$ cat src/rtl/rcpu_mem_arbiter.sv
// Two-requester (CPU / DMA) arbiter onto a single-ported memory; fixed 3-cycle access FSM.
// Define RCPU_ARB_ROUND_ROBIN_EN for round-robin tie-breaking; default build always favours the CPU.
module rcpu_mem_arbiter #(
    parameter int AW = 16,
    parameter int DW = 16
) (
    input  logic          clk,
    input  logic          resetq,

    input  logic          cpu_req,
    input  logic          cpu_we,
    input  logic [AW-1:0] cpu_addr,
    input  logic [DW-1:0] cpu_wdata,
    output logic          cpu_ack,
    output logic [DW-1:0] cpu_rdata,

    input  logic          dma_req,
    input  logic          dma_we,
    input  logic [AW-1:0] dma_addr,
    input  logic [DW-1:0] dma_wdata,
    output logic          dma_ack,
    output logic [DW-1:0] dma_rdata,

    output logic          mem_read_enable,
    output logic [AW-1:0] mem_read_address,
    input  logic [DW-1:0] mem_read_data,
    output logic          mem_write_enable,
    output logic [AW-1:0] mem_write_address,
    output logic [DW-1:0] mem_write_data,

    output logic          busy
);

    typedef enum logic [1:0] {IDLE, ACCESS, ACK} state_t;

    typedef struct packed {
        logic          dma;
        logic          we;
        logic [AW-1:0] addr;
        logic [DW-1:0] wdata;
    } req_t;

    state_t        state, state_nx;
    req_t          req_q, req_nx;
    logic          any_req;
    logic          grant_dma;
    logic          take;
    logic [DW-1:0] cpu_rdata_q, dma_rdata_q;

    assign any_req = cpu_req | dma_req;
    assign take    = (state == IDLE) && any_req;

`ifdef RCPU_ARB_ROUND_ROBIN_EN
    // last_dma remembers who was served last; a tie goes to the other side.
    logic last_dma;

    assign grant_dma = dma_req & (~cpu_req | ~last_dma);

    always_ff @(posedge clk or negedge resetq) begin
        if (!resetq)
            last_dma <= 1'b1;
        else if (take)
            last_dma <= grant_dma;
    end
`else
    assign grant_dma = dma_req & ~cpu_req;
`endif

    always_comb begin
        state_nx = state;
        case (state)
            IDLE:    if (any_req) state_nx = ACCESS;
            ACCESS:  state_nx = ACK;
            ACK:     state_nx = IDLE;
            default: state_nx = IDLE;
        endcase
    end

    always_comb begin
        req_nx.dma   = grant_dma;
        req_nx.we    = grant_dma ? dma_we    : cpu_we;
        req_nx.addr  = grant_dma ? dma_addr  : cpu_addr;
        req_nx.wdata = grant_dma ? dma_wdata : cpu_wdata;
    end

    always_ff @(posedge clk or negedge resetq) begin
        if (!resetq) begin
            state       <= IDLE;
            req_q       <= '0;
            cpu_rdata_q <= '0;
            dma_rdata_q <= '0;
        end else begin
            state <= state_nx;
            // Request fields are frozen from the grant edge until the next IDLE.
            if (take)
                req_q <= req_nx;
            if (state == ACCESS && !req_q.we) begin
                if (req_q.dma) dma_rdata_q <= mem_read_data;
                else           cpu_rdata_q <= mem_read_data;
            end
        end
    end

    // Outputs decode straight from registered state, so reset clears them without waiting for a clock.
    assign busy             = (state != IDLE);
    assign mem_read_enable  = (state == ACCESS) && !req_q.we;
    assign mem_write_enable = (state == ACCESS) &&  req_q.we;
    assign mem_read_address  = mem_read_enable  ? req_q.addr  : '0;
    assign mem_write_address = mem_write_enable ? req_q.addr  : '0;
    assign mem_write_data    = mem_write_enable ? req_q.wdata : '0;

    assign cpu_ack   = (state == ACK) && !req_q.dma;
    assign dma_ack   = (state == ACK) &&  req_q.dma;
    assign cpu_rdata = cpu_rdata_q;
    assign dma_rdata = dma_rdata_q;

endmodule

$ cat config.mk
export PLATFORM = asap7
export DESIGN_NAME = rcpu_mem_arbiter
export DESIGN_NICKNAME = d
export VERILOG_FILES = /design/src/rtl/rcpu_mem_arbiter.sv
export SDC_FILE = /design/constraint.sdc
export NUM_CORES = 1
export LEC_CHECK = 0
export ABC_AREA = 1
export BUFFER_PORTS_ARGS = -buffer_cell BUFx2_ASAP7_75t_R
export CELL_PAD_IN_SITES_DETAIL_PLACEMENT = 0
export CELL_PAD_IN_SITES_GLOBAL_PLACEMENT = 1
export CORE_MARGIN = 0.75
export CORE_UTILIZATION = 30
export CORNER = WC
export DETAILED_ROUTE_END_ITERATION = 8
export PLACE_DENSITY = 0.7
export SLEW_MARGIN = 20
export SYNTH_ARGS = -nofsm -noshare
export SYNTH_HDL_FRONTEND = slang
export SYNTH_SLANG_ARGS = --single-unit
$ cat constraint.sdc
# times in ps, capacitances in fF
create_clock -name clk -period 1140 [get_ports clk]
set_input_delay 285 -clock clk [delete_from_list [all_inputs] [get_ports clk]]
set_output_delay 285 -clock clk [all_outputs]
set_load 3 [all_outputs]
==> results of run 1 <==
## layout make-up
cell class / instances / area, sq um / share of cell area
sequential: 68 / 25.78 / 0.3191
multi-input combinational: 290 / 29.99 / 0.3713
tie: 68 / 2.974 / 0.03682
clock buffer: 11 / 1.298 / 0.01606
clock inverter: 5 / 0.4082 / 0.005054
inverter: 86 / 3.820 / 0.04729
tap: 106 / 3.091 / 0.03827
timing repair buffer: 180 / 13.41 / 0.1661
## state kept, by name, summed over array words and instances (netlist names)
signal,flops
cpu_rdata,16
dma_rdata,16
req_q,34
state,2
## worst paths after layout
| kind | startpoint | endpoint | slack [ps] | cells after the start |
|---|---|---|---|---|
| min in group asynchronous | resetq | dma_rdata[4] | 214 | 1 |
| hold reg to reg | cpu_rdata[4] | cpu_rdata[4] | 94 | 3 |
| hold / removal | cpu_rdata[4] | cpu_rdata[4] | 94 | 3 |
| setup / recovery | state[0] | mem_read_address[0] | 350 | 5 |
| max in group asynchronous | resetq | req_q[31] | 735 | 2 |
| setup reg to reg | state[0] | req_q[31] | 645 | 7 |
## synth_stat cells
library cell,number,area [sq um]
NOR2x1,49,4.287
AND3x1,35,3.062
TIEHIx1,1,0.04374
BUFx3,9,0.7873
INVx3,1,0.07290
NAND2x2,2,0.2916
NOR2x2,3,0.4374
BUFx2,25,1.823
DFFASRHQNx1,68,25.78
BUFx6f,1,0.1458
NAND2x1,33,2.887
AO21x1,33,2.887
NAND3x2,2,0.5832
NAND3x1,1,0.1604
INVx1,85,3.718
OAI21x1,132,15.40
## worst max-delay path: cells and delay by family (launching register included)
| family | cells | cell delay (ps) |
|---|---|---|
| buffers and inverters | 3 | 204 |
| and+or+nand+nor | 2 | 72 |
| DFF | 1 | 130 |
## cells by family after synthesis
group | share of synthesized area
AOI/OAI and AO/OA | 0.2932
and+or+nand+nor | 0.1877
DFF | 0.4134
other | 0.0007014
buffers and inverters | 0.1050
## routing by layer
metal | GRT usage | part of all wire
M2 | 0.1707 | 0.39
M4 | 0.03849 | 0.11
M6 | 0 | 0
M5 | 0.02009 | 0.043
M7 | 0 | 0
M3 | 0.1523 | 0.46
## stage by stage
stage	setup slack (ps)	cells
floorplan	522.4	547
global placement	303.9	796
detailed placement	358.2	798
CTS	339.6	814
global route	312.7	814
finish	350.5	814
## power by group
group          total, uW  leakage, uW  switching (uW)  internal, uW
clock               38.5       0.0288            20.6          17.9
combinational        204        0.568             134          69.2
sequential           110        0.161            12.7          97.2
total                352        0.758             167           184
==> results.sh, run 1 <==
export IMPL_synth_warning_count=1
export IMPL_dp_hpwl_mm=1.169
export IMPL_wl_m2_um=609
export IMPL_tightest_slew_ps=247.5
export IMPL_routed_wl_mm=1.565
export IMPL_io_buffers=170
export IMPL_path_clk_slew_ps=34
export IMPL_ys_types=16
export IMPL_die_x_um=15.92
export IMPL_post_route_period_util=0.6926
export IMPL_drv_cap=0
export IMPL_hold_buffers=0
export IMPL_fin_nets=789
export IMPL_cts_repair_resized=0
export IMPL_timing_hold_ws_ps=94.22
export IMPL_drcViolationCount=0
export IMPL_syn_to_final_growth_pct=29.53
export IMPL_dieArea_sq_um=253.4
export IMPL_most_common_layout_cells="176 x BUFx2, 132 x OAI21x1, 83 x INVx1"
export IMPL_crit_top_cell="BUFx2"
export IMPL_p_per_area_nw_per_um2=4359
export IMPL_syn_avg_cell_area_sq_um=0.1299
export IMPL_design_area_sq_um=80.77
export IMPL_setup_viol=0
export IMPL_drtAntennaViolNets=0
export IMPL_required_ps=855
export IMPL_cp_end_kind="output pin"
export IMPL_hold_violations=0
export IMPL_power_static_leakage_uw=0.7578
export IMPL_n_fill_cell=1089
export IMPL_status="finished, final reports clean"
export IMPL_cts_root_buffer="BUFx4"
export IMPL_p_total_uw=352.1
export IMPL_wire_per_inst_um=1.923
export IMPL_start_kind="register"
export IMPL_via_per_inst=6.065
export IMPL_synth_seq_area_share=0.4134
export IMPL_final_common_cell="BUFx2"
export IMPL_first_iter_violations=55
export IMPL_path_max_fanout=25
export IMPL_maxSlewHeadroom=0.2267
export IMPL_place_area_sq_um=79.07
export IMPL_crit_type="register to output pin"
export IMPL_htree_levels=3
export IMPL_m4_length_um=165
export IMPL_rsz0062_at_grt="false"
export IMPL_crit_chain="INVx1 > NAND3x1 > BUFx2 > NOR2x1 > BUFx2"
export IMPL_grt_pass1_vias=4979
export IMPL_clockBufferDepth=2
export IMPL_cp_slowest_stage_delay_ps=130
export IMPL_clock_skew_ps=4.252
export IMPL_gp_congestion=0.5231
export IMPL_hold_class="register to register"
export IMPL_core_area_sq_um=205.5
export IMPL_grt_first_pass_wirelength_mm=2.467
export IMPL_wl_m3_um=721
export IMPL_tritoncts="built"
export IMPL_peakVddDrop_uv=1269
export IMPL_fin_util=0.3930
export IMPL_track_usage=0.07778
export IMPL_timing_final_crit_period_ps=789.5
export IMPL_antenna_cells=0
export IMPL_rows=53
export IMPL_drive_gt1_frac=0.2910
export IMPL_cp_data_arrival_time_ps=505
export IMPL_initial_core_util=0.3034
export IMPL_max_freq_mhz=1267
export IMPL_io_pins=171
export IMPL_grt_max_degree=40
export IMPL_insertion_delay_ps=91
export IMPL_final_setup_tns_ps=0
export IMPL_die_y_um=15.92
export IMPL_overflow=0
export IMPL_dr_pass1_iters=4
export IMPL_vias=4937
export IMPL_cts_setup_buffers=0
export IMPL_numCtsBuffers=9
export IMPL_cts_sinks=68
export IMPL_syn_inst=480
export IMPL_cp_slowest_cell="DFFASRHQNx1"
export IMPL_syn_area_sq_um=62.36
export IMPL_ys_seq_elements=68
export IMPL_slew_viol_final=0
No activity file was read; power rests on OpenSTA's default activity.
==> run 2: changes to the inputs <==
clock period = 790 ps   (was 1140 ps; I/O delays follow)
==> run 2 against run 1 <==
Final area is 0.45% higher. Wire length is 3.3% higher. Flip-flop and latch count stayed put. Clock skew is 0.89 ps higher. Setup slack worse by 260 ps. Count of clock-buffer cells in the layout is 3 higher. Clock power is 68% higher. Non-clock buffer count stayed put. Total power is 47% higher. Combinational power is 44% higher.
==> results.sh, run 2 (synthesis gave the netlist of run 1 again) <==
export IMPL_status="finished, final reports clean"
export IMPL_cts_root_buffer="BUFx4"
export IMPL_via_per_inst=6.170
export IMPL_drv_cap=0
export IMPL_rsz0062_at_grt="false"
export IMPL_core_area_sq_um=205.5
export IMPL_fin_nets=789
export IMPL_drtAntennaViolNets=0
export IMPL_max_freq_mhz=1433
export IMPL_p_total_uw=518.1
export IMPL_io_buffers=170
export IMPL_syn_to_final_growth_pct=30.11
export IMPL_gp_congestion=0.5322
export IMPL_m4_length_um=204
export IMPL_die_y_um=15.92
export IMPL_wl_m2_um=588
export IMPL_routed_wl_mm=1.617
export IMPL_clock_skew_ps=5.141
export IMPL_insertion_delay_ps=90
export IMPL_drcViolationCount=0
export IMPL_dieArea_sq_um=253.4
export IMPL_worstSetupEndpoint="mem_read_address[8]"
export IMPL_wire_per_inst_um=1.989
export IMPL_drive_gt1_frac=0.2900
export IMPL_cts_repair_resized=0
export IMPL_hold_buffers=0
export IMPL_n_fill_cell=1128
export IMPL_rows=53
export IMPL_dr_pass1_iters=2
export IMPL_slew_viol_final=0
export IMPL_cts_sinks=68
export IMPL_p_per_area_nw_per_um2=6385
export IMPL_switchingPower_uw=240.3
export IMPL_final_setup_tns_ps=0
export IMPL_max_flop_register="req_q"
export IMPL_most_common_layout_cells="173 x BUFx2, 132 x OAI21x1, 83 x INVx1"
export IMPL_overflow=0
export IMPL_power_frac_clock=0.125
export IMPL_seqPwrFrac=0.308
export IMPL_path_max_fanout=24
export IMPL_intPower_uw=277.0
export IMPL_hold_violations=0
export IMPL_switching_share=0.4639
export IMPL_timing_hold_ws_ps=93.56
export IMPL_final_common_cell="BUFx2"
export IMPL_grt_max_degree=46
export IMPL_io_pins=171
export IMPL_dp_cells=796
export IMPL_maxSlewHeadroom=0.2879
export IMPL_worstReg2RegStart="state[0]"
export IMPL_clockBufferDepth=2
export IMPL_htree_levels=3
export IMPL_start_kind="register"
export IMPL_required_ps=593
export IMPL_reg2reg_setup_slack_ps=242
export IMPL_cp_data_arrival_time_ps=500
export IMPL_fin_cells=813
export IMPL_peakVddDrop_uv=1797
export IMPL_grt_pass1_vias=4997
export IMPL_antenna_cells=0
export IMPL_cts_setup_buffers=0
export IMPL_initial_core_util=0.3034
export IMPL_tritoncts="built"
export IMPL_tightest_slew_ps=227.9
export IMPL_grt_first_pass_wirelength_mm=2.477
export IMPL_post_route_period_util=0.8835
export IMPL_track_usage=0.07945
export IMPL_timing_final_crit_period_ps=698.0
export IMPL_power_static_leakage_uw=0.7699
export IMPL_dp_hpwl_mm=1.191
export IMPL_crit_type="register to output pin"
export IMPL_cp_end_kind="output pin"
export IMPL_vias=5016
export IMPL_crit_start="state[0]"
export IMPL_p_comb_frac=0.567
export IMPL_die_x_um=15.92
export IMPL_numCtsBuffers=9
export IMPL_first_iter_violations=51
export IMPL_path_clk_slew_ps=33
export IMPL_largest_register_ffs=34
export IMPL_setup_viol=0
export IMPL_wl_m3_um=755
export IMPL_r2r_end="req_q[30]"
export IMPL_hold_class="register to register"
export IMPL_r2r_cells=5
run 2: per-layer routing:
layer	up-vias	part of all wire	global-route usage
M2	2702	0.36	0.1715
M3	336	0.47	0.1588
M6	0	0	0
M5	0	0.042	0.02009
M1	1899	-	-
M7	-	0	0
M4	79	0.13	0.03849
run 2: power by group through the flow:
| stage | Combinational [uW] | Clock [uW] | Sequential (uW) |
|---|---|---|---|
| after floorplan | 231 | 0 | 159 |
| after global placement | 290 | 0 | 162 |
| after detailed placement | 293 | 0 | 162 |
| after CTS | 294 | 66.0 | 160 |
| after global routing | 312 | 68.6 | 162 |
| final | 294 | 64.7 | 160 |
run 2: critical path: stages, from the launching register on:
cell and delay [ps]:
DFFASRHQNx1 130, INVx1 40, NAND3x1 54, BUFx3 99, NOR2x1 35, BUFx2 44
run 2: final cells by class:
cell class	count	area [sq um]	area share
clock buffer	14	1.939	0.02390
clock inverter	1	0.08748	0.001078
inverter	86	3.820	0.04708
multi-input combinational	290	29.99	0.3696
sequential	68	25.78	0.3177
tap	106	3.091	0.03810
tie	68	2.974	0.03666
timing repair buffer	180	13.46	0.1659
run 2: worst min-delay path by stage:
| stage | start | endpoint | slack (ps) | cells past startpoint |
|---|---|---|---|---|
| 2_1_floorplan | req_q[10] | req_q[10] | 92 | 3 |
| 3_3_place_gp | dma_rdata[0] | dma_rdata[0] | 94 | 3 |
| 3_5_place_dp | req_q[6] | req_q[6] | 95 | 3 |
| 4_1_cts | cpu_rdata[0] | cpu_rdata[0] | 95 | 3 |
| 5_1_grt | cpu_rdata[0] | cpu_rdata[0] | 97 | 3 |
| 6_report | cpu_rdata[0] | cpu_rdata[0] | 94 | 3 |
run 2: per-stage QoR:
step	area, sq um	utilization	worst slack [ps]
6_report	81.14	0.3947	92.04
5_1_grt	81.14	0.3947	58.41
4_1_cts	80.79	0.3930	84.70
3_5_place_dp	78.76	0.3832	167.1
3_3_place_gp	78.76	0.3832	175.7
2_1_floorplan	65.29	-	259.9
